**src/rtl/sub8_rr_arbiter_pkg.sv**
```systemverilog
// Shared constants and helpers for the round-robin shared 8-bit subtractor.
// Combinational only; no latency or backpressure of its own.
package sub8_rr_arbiter_pkg;

    localparam int NREQ_DEF = 4;
    localparam int OPW      = 8;

    function automatic int clog2(input int value);
        int res;
        res = 0;
        while ((1 << res) < value) begin
            res = res + 1;
        end
        return res;
    endfunction

    localparam int IDW_DEF = clog2(NREQ_DEF);

endpackage

```
**src/rtl/sub8_rr_arbiter_borrow.sv**
```systemverilog
// 8-bit carry-chain subtractor computing A + ~B + 1; borrow is the inverted carry out.
// Purely combinational: zero latency, no backpressure.
module sub8_borrow
    import sub8_rr_arbiter_pkg::*;
(
    input  logic [OPW-1:0] i_a,
    input  logic [OPW-1:0] i_b,
    output logic [OPW-1:0] o_dat,
    output logic           o_cout
);

    logic w_c;
    logic w_p;

    // Each stage mirrors a MUXCY/XORCY pair: propagate passes carry, else generate from A.
    always_comb begin
        w_c   = 1'b1;
        w_p   = 1'b0;
        o_dat = '0;
        for (int i = 0; i < OPW; i++) begin
            w_p      = i_a[i] ^ ~i_b[i];
            o_dat[i] = w_p ^ w_c;
            w_c      = w_p ? w_c : i_a[i];
        end
        o_cout = w_c;
    end

endmodule

```
**src/rtl/sub8_rr_arbiter.sv**
```systemverilog
// Round-robin arbiter sharing one subtractor among NREQ requesters; result registered.
// Latency grant->o_valid 1 cycle; o_valid && !i_ready stalls grants and holds all state.
module sub8_rr_arbiter
    import sub8_rr_arbiter_pkg::*;
#(
    parameter int NREQ = NREQ_DEF,
    parameter int IDW  = clog2(NREQ),
    parameter int CNTW = 16
) (
    input  logic                i_clk,
    input  logic                i_rst_n,
    input  logic [NREQ-1:0]     i_req,
    input  logic [NREQ*OPW-1:0] i_a,
    input  logic [NREQ*OPW-1:0] i_b,
    output logic [NREQ-1:0]     o_gnt,
    output logic                o_valid,
    input  logic                i_ready,
    output logic [OPW-1:0]      o_dat,
    output logic                o_borrow,
    output logic [IDW-1:0]      o_id,
    output logic [CNTW-1:0]     o_op_count
);

    logic [IDW-1:0]  r_ptr;
    logic            r_valid;
    logic [OPW-1:0]  r_dat;
    logic            r_borrow;
    logic [IDW-1:0]  r_id;
    logic [CNTW-1:0] r_cnt;

    logic [IDW-1:0]  w_sel;
    logic            w_found;
    logic [IDW:0]    w_idx;
    logic            w_accept;
    logic            w_consume;
    logic [OPW-1:0]  w_a;
    logic [OPW-1:0]  w_b;
    logic [OPW-1:0]  w_diff;
    logic            w_cout;

    // Search starts at r_ptr and wraps modulo NREQ; first requester found wins.
    always_comb begin
        w_sel   = '0;
        w_found = 1'b0;
        w_idx   = '0;
        for (int k = 0; k < NREQ; k++) begin
            w_idx = {1'b0, r_ptr} + (IDW+1)'(k);
            if (w_idx >= (IDW+1)'(NREQ)) begin
                w_idx = w_idx - (IDW+1)'(NREQ);
            end
            if (!w_found && i_req[w_idx[IDW-1:0]]) begin
                w_found = 1'b1;
                w_sel   = w_idx[IDW-1:0];
            end
        end
    end

    // Reset gating keeps grants off while the output register is being cleared.
    assign w_accept  = i_rst_n && w_found && (!r_valid || i_ready);
    assign w_consume = r_valid && i_ready;
    assign o_gnt     = w_accept ? (NREQ'(1) << w_sel) : '0;

    assign w_a = i_a[{w_sel, 3'b000} +: OPW];
    assign w_b = i_b[{w_sel, 3'b000} +: OPW];

    sub8_borrow u_sub (
        .i_a    (w_a),
        .i_b    (w_b),
        .o_dat  (w_diff),
        .o_cout (w_cout)
    );

    always_ff @(posedge i_clk or negedge i_rst_n) begin
        if (!i_rst_n) begin
            r_ptr    <= '0;
            r_valid  <= 1'b0;
            r_dat    <= '0;
            r_borrow <= 1'b0;
            r_id     <= '0;
        end else if (w_accept) begin
            r_dat    <= w_diff;
            r_borrow <= ~w_cout;
            r_id     <= w_sel;
            r_valid  <= 1'b1;
            r_ptr    <= (w_sel == IDW'(NREQ-1)) ? '0 : w_sel + IDW'(1);
        end else if (w_consume) begin
            r_valid  <= 1'b0;
        end
    end

    always_ff @(posedge i_clk or negedge i_rst_n) begin
        if (!i_rst_n) begin
            r_cnt <= '0;
        end else if (w_consume && (r_cnt != {CNTW{1'b1}})) begin
            r_cnt <= r_cnt + CNTW'(1);
        end
    end

    assign o_valid    = r_valid;
    assign o_dat      = r_dat;
    assign o_borrow   = r_borrow;
    assign o_id       = r_id;
    assign o_op_count = r_cnt;

endmodule
```
**config.mk**
```make
export PLATFORM = asap7
export DESIGN_NAME = sub8_rr_arbiter
export DESIGN_NICKNAME = d
export VERILOG_FILES = /design/src/rtl/sub8_rr_arbiter_pkg.sv /design/src/rtl/sub8_rr_arbiter_borrow.sv /design/src/rtl/sub8_rr_arbiter.sv
export SDC_FILE = /design/constraint.sdc
export NUM_CORES = 1
export LEC_CHECK = 0
export BUFFER_PORTS_ARGS = -buffer_cell BUFx2_ASAP7_75t_R
export CORE_MARGIN = 1.5
export CORE_UTILIZATION = 46
export CORNER = BC
export DETAILED_ROUTE_END_ITERATION = 6
export PLACE_DENSITY = 0.89
export SETUP_SLACK_MARGIN = 5.0
export SLEW_MARGIN = 20
export SYNTH_ARGS = -nofsm -noshare
export SYNTH_HDL_FRONTEND = slang
export SYNTH_SLANG_ARGS = --single-unit
```
**constraint.sdc**
```tcl
# times in ps, capacitances in fF
create_clock -name i_clk -period 460 [get_ports i_clk]
set_input_delay 69 -clock i_clk [delete_from_list [all_inputs] [get_ports i_clk]]
set_output_delay 69 -clock i_clk [all_outputs]
set_load 2 [all_outputs]
```
# After elaboration in Yosys (flattened, before gate mapping)
# Index checks and enable logic that the tools add are counted.
# word_totals
ff_bits,30
input_bits,71
output_inout_bits,32
wordCells,98
# classes
add_sub_neg,9
n_lt_le_gt_ge,8
n_eq_ne,2
shift,3
mux,32
bitwise,25
reduce_logical,13
# op_table
operator,n
$shiftx 32x6->8,2
$mux 1,18
$mux 2,9
$add 16x1->16 const B,1
$ne 16x16->1 const B,1
$xor 1x1->1,15
$lt 2x3->1 const B,4
$not 1->1,10
$ge 3x3->1 const B,3
$bmux 1 s2,4
$sub 2x1->2 const B,4
$logic_and 1x1->1,7
$add 2x2->3 const B,2
$logic_not 1->1,4
$mux 4,1
$shl 1x2->4 const A,1
$add 2x1->3 const B,1
$ge 2x3->1 const B,1
$add 2x1->2 const B,1
$eq 2x2->1 const B,1
$reduce_bool 2->1,1
$logic_or 1x1->1,1

# Logic depth before layout (Yosys ltp)
# logic_depth
ltp_word,26
depth_mapped,22

# Cells and area by module
# A second synthesis with hierarchy kept.
# hier_totals
hier_cells,271
hier_area_um2,33.374
# by_module_without_submodules
module,n_inst,cells_each,area_each_um2,seq_area_each_um2
sub8_rr_arbiter,1,248,31.070,11.372
sub8_borrow,1,23,2.304,0.000

# Worst setup path after synthesis
# Ideal clock, no wire load.
# synth_path
path_kind,input -> register
from,input port i_req[3]
to,"register r_dat[7], in the netlist o_dat[7]"
setup_time_ps,14.7
arrival_time_ps,442.4
slack_ps,2.9
cell_stages,22
path_buffers,2
path_cell_list,INVx1 -> AOI221x1 -> OAI21x1 -> BUFx2 -> BUFx2 -> AND2x2 -> AOI21x1 -> AO21x1 -> FAx1 -> INVx1 -> FAx1 -> INVx1 -> FAx1 -> INVx1 -> FAx1 -> INVx1 -> FAx1 -> INVx1 -> FAx1 -> FAx1 -> NAND2x1 -> OA21x2
# synth_between
elab_chain_cells,23
elab_cells_between_ends,50
# synth_lines
element,line_no,source
from (decl),sub8_rr_arbiter.sv:12,"input logic [NREQ-1:0] i_req,"
$bmux 1 s2,sub8_rr_arbiter.sv:51,if (!w_found && i_req[w_idx[IDW-1:0]]) begin
$mux 1 (not written as such),sub8_rr_arbiter.sv:51,
$mux 1,sub8_rr_arbiter.sv:51,
$logic_not 1->1,sub8_rr_arbiter.sv:51,
$logic_and 1x1->1,sub8_rr_arbiter.sv:51,
$mux 1,sub8_rr_arbiter.sv:51,
$logic_not 1->1,sub8_rr_arbiter.sv:51,
$logic_and 1x1->1,sub8_rr_arbiter.sv:51,
$mux 1,sub8_rr_arbiter.sv:51,
$logic_not 1->1,sub8_rr_arbiter.sv:51,
$logic_and 1x1->1,sub8_rr_arbiter.sv:51,
$mux 2,sub8_rr_arbiter.sv:51,
$shiftx 32x6->8,sub8_rr_arbiter.sv:64,"assign w_b = i_b[{w_sel, 3'b000} +: OPW];"
$not 1->1,sub8_rr_arbiter_borrow.sv:21,w_p = i_a[i] ^ ~i_b[i];
$xor 1x1->1,sub8_rr_arbiter_borrow.sv:21,
$mux 1 (7 in series),sub8_rr_arbiter_borrow.sv:23,w_c = w_p ? w_c : i_a[i];
$xor 1x1->1,sub8_rr_arbiter_borrow.sv:22,o_dat[i] = w_p ^ w_c;
to (signal assigned),sub8_rr_arbiter.sv:81,r_dat <= w_diff;
to (decl),sub8_rr_arbiter.sv:26,logic [OPW-1:0] r_dat;
# Several ways; a longest one is shown, not always the timed one. The select of a mux whose other input is x is not followed.
# A chain may end at the register's enable or synchronous reset.

# Final worst setup path
# layout_path
from,register r_ptr[0]
to,"register r_dat[7], in the netlist o_dat[7]"
# layout_between
elab_chain_cells,25
elab_cells_between_ends,65
# layout_lines
element,line_no,source
from (decl),sub8_rr_arbiter.sv:24,logic [IDW-1:0] r_ptr;
from (signal assigned),sub8_rr_arbiter.sv:85,r_ptr <= (w_sel == IDW'(NREQ-1)) ? '0 : w_sel + IDW'(1);
"parallel branches: the longest is 25 deep, another holds $add 2x1->3",-,
# Parallel ways; which one is timed is not known. The select of a mux whose other input is x is not followed.

==> impl_metrics.toml <==
[timing]
fin_ws_ps = 23.2
max_freq_mhz = 2290
rsz0062_at_grt = "false"
fin_crit_ps = 437
worstMarginPinSlew_ps = 104
drv_slew = 0
relSlewSlack = 0.676
fin_skew_ps = 3.68
finalSetupViolations = 0
fin_crit_sh = 0.949
finalHoldViolCount = 0

[finish]
final_layout_size_suffix_gt1_frac = 0.510
final_cell_mix = "BUFx2, INVx1, AND2x2"
final_common_cell = "BUFx2"
area_delta_synth_final_pct = 34.7
antennaDiodeCount = 0
fin_nets = 495
layoutNonFillerInstCount = 480

[synthesis]
ys_top_cells_by_area = "DFFASRHQNx1, AND2x2, AO21x1, INVx1, OA21x2"
synth.largest_area_cell = "DFFASRHQNx1"
synth_cell_types = 29
ys_seq_area_frac = 0.335
async_reset_ff_frac = 1.00
synth_area_um2 = 33.9
synth_cells = 277
synth_top_area_frac = 0.335
syn_avg_cell_area_um2 = 0.122
yosys_warnings = 1
ys.flop_type = "DFFASRHQNx1"
synth-seq-cells = 30

[clocking]
cts-htree-levels = 2
cts_made_buffers = 5
cts_resized = 0
clockBufferDepth = 2
path_clk_slew_ps = 22
cts_root_buf = "BUFx2"
cts_tree = "built"
cts.sinks = 30
clk_latency_ps = 37

[routing]
drt_first_pass_iters = 3
drc = 0
via_count = 2767
wl_um = 775
dr_wl_m3_um = 326
drtIter0Drc = 71
route.antenna.remaining_nets = 0
routed_via_density = 5.76
wl_m2_um = 299
dr_wl_m4_um = 111
wl_per_cell_um = 1.61

[worst_setup_path]
path_max_fanout = 19
arrival_ps = 460
endpoint_kind = "register"
cp_data_required_time_ps = 483
worstSetupStartpointType = "register"
crit_type = "register to register"

[grt]
globalRouteOverflowTotal = 0
grt_usage = 0.0717
grt_pass1_wl_um = 1290
grt_pass1_vias = 2781
grt_max_degree = 32

[place]
port_buffers = 102
dp.final_hpwl_um = 674
placedCellCount = 472
post-place-ws_ps = -6.35
routabilityCongestion = 0.536

[pwr]
comb_power_share = 0.655
pwr-share-seq = 0.239
swShare = 0.396
pwr-share-clk = 0.106
leakagePower_nw = 26.1
total_power_w = 0.000701
p_int_w = 0.000424
switchingPower_w = 0.000277
power_density_nw_per_um2 = 15400
vdd_drop_max_mv = 3.10

[run]
cap_violations = 0

[die]
dieHeight_um = 11.6
num_rows = 31
pin_count = 103
floorplan.die_area_um2 = 134
fp.coreArea_um2 = 71.4
die_w_um = 11.6
initial_utilization = 0.475

[status]
status = "finished, final reports clean"

[hold_path]
hold_class = "register to register"
synth_stat cells (all sizes together) (2+ instances only):
library cell  count
NOR2              3
DFFASRHQN        30
AOI221            2
INV              49
XNOR2             9
BUF              11
OAI21             8
NAND2            14
OA21             19
OR4               6
AND2             43
OR5               2
FA                7
OA211            10
AOI21             8
OR3              14
AO21             29
AND3              8
cell families (layout without fill, tap and decap cells):
group / after synthesis / count (layout) / share of synthesized area
buffers and inverters: 60 / 172 / 0.0873
XOR/XNOR: 10 / 10 / 0.0482
AO/OA/AOI/OAI: 78 / 78 / 0.242
adder cells (fa/ha/maj): 7 / 7 / 0.0421
flip-flops: 30 / 30 / 0.335
AND/OR/NAND/NOR: 91 / 91 / 0.244
other: 1 / 30 / 0.00129
layer usage:
layer / part of all wire / GRT usage / vias to the layer above
M7: 0 / 0 / -
M3: 0.42 / 0.128 / 184
M4: 0.14 / 0.0434 / 39
M2: 0.39 / 0.160 / 1409
M5: 0.048 / 0.0235 / 0
M1: - / - / 1135
M6: 0 / 0 / 0
state kept, by name, indices dropped and copies added (netlist names):
signal and count:
o_borrow 1, o_op_count 16, o_id 2, o_dat 8, r_ptr 2, o_valid 1
cell type report:
type	count	area (um2)
Multi-Input combinational cell	186	19.5
Tie cell	30	1.31
Clock buffer	8	0.846
Timing Repair Buffer	115	8.63
Tap cell	62	1.81
Inverter	49	2.16
Fill cell	406	25.7
Sequential cell	30	11.4
power by group through the flow:
stage          registers [W]  clock network, W  logic (W)
3_3_place_gp        0.000169                 0   0.000457
6_report            0.000168         0.0000746   0.000459
2_1_floorplan       0.000167                 0   0.000372
3_5_place_dp        0.000170                 0   0.000462
5_1_grt             0.000170         0.0000785   0.000482
4_1_cts             0.000168         0.0000761   0.000463
per-stage QoR:
stage | hold WS [ps] | TNS, ps | util | instance area, um2
after floorplan | 37.0 | 0 | - | 35.2
after global placement | 38.5 | 0 | 0.628 | 44.8
after detailed placement | 39.1 | -6.35 | 0.628 | 44.8
after CTS | 39.4 | 0 | 0.639 | 45.7
after global routing | 40.2 | 0 | 0.639 | 45.7
final | 39.5 | 0 | 0.639 | 45.7
repair_timing:
action                                  4_1_cts  5_1_grt
hold buffers                                  0        0
endpoints found under the setup margin        0        1
setup buffers                                 0        0
final timing paths:
kind / slack [ps] / start / to / depth (start not counted)
worst min-delay path: 40 / o_id[0] / o_id[0] / 1
worst max register to register: 23 / r_ptr[0] / o_dat[7] / 19
min in group asynchronous: 44 / i_rst_n / o_op_count[0] / 1
worst min register to register: 40 / o_id[0] / o_id[0] / 1
worst max-delay path: 23 / r_ptr[0] / o_dat[7] / 19
max in group asynchronous: 390 / i_rst_n / o_borrow / 1
critical path, cell delays in order, from the launching register on:
cell and delay, ps:
DFFASRHQNx1 55, NAND2x1 15, OA211x2 23, OAI21x1 24, BUFx3 32, AND2x2 20
AO21x1 16, OA21x2 19, FAx1 16, INVx1 12, FAx1 16, INVx1 14
FAx1 19, INVx1 13, FAx1 17, INVx1 12, FAx1 24, FAx1 39
NAND2x1 14, OA21x2 17
No activity file was read; power rests on OpenSTA's default activity.
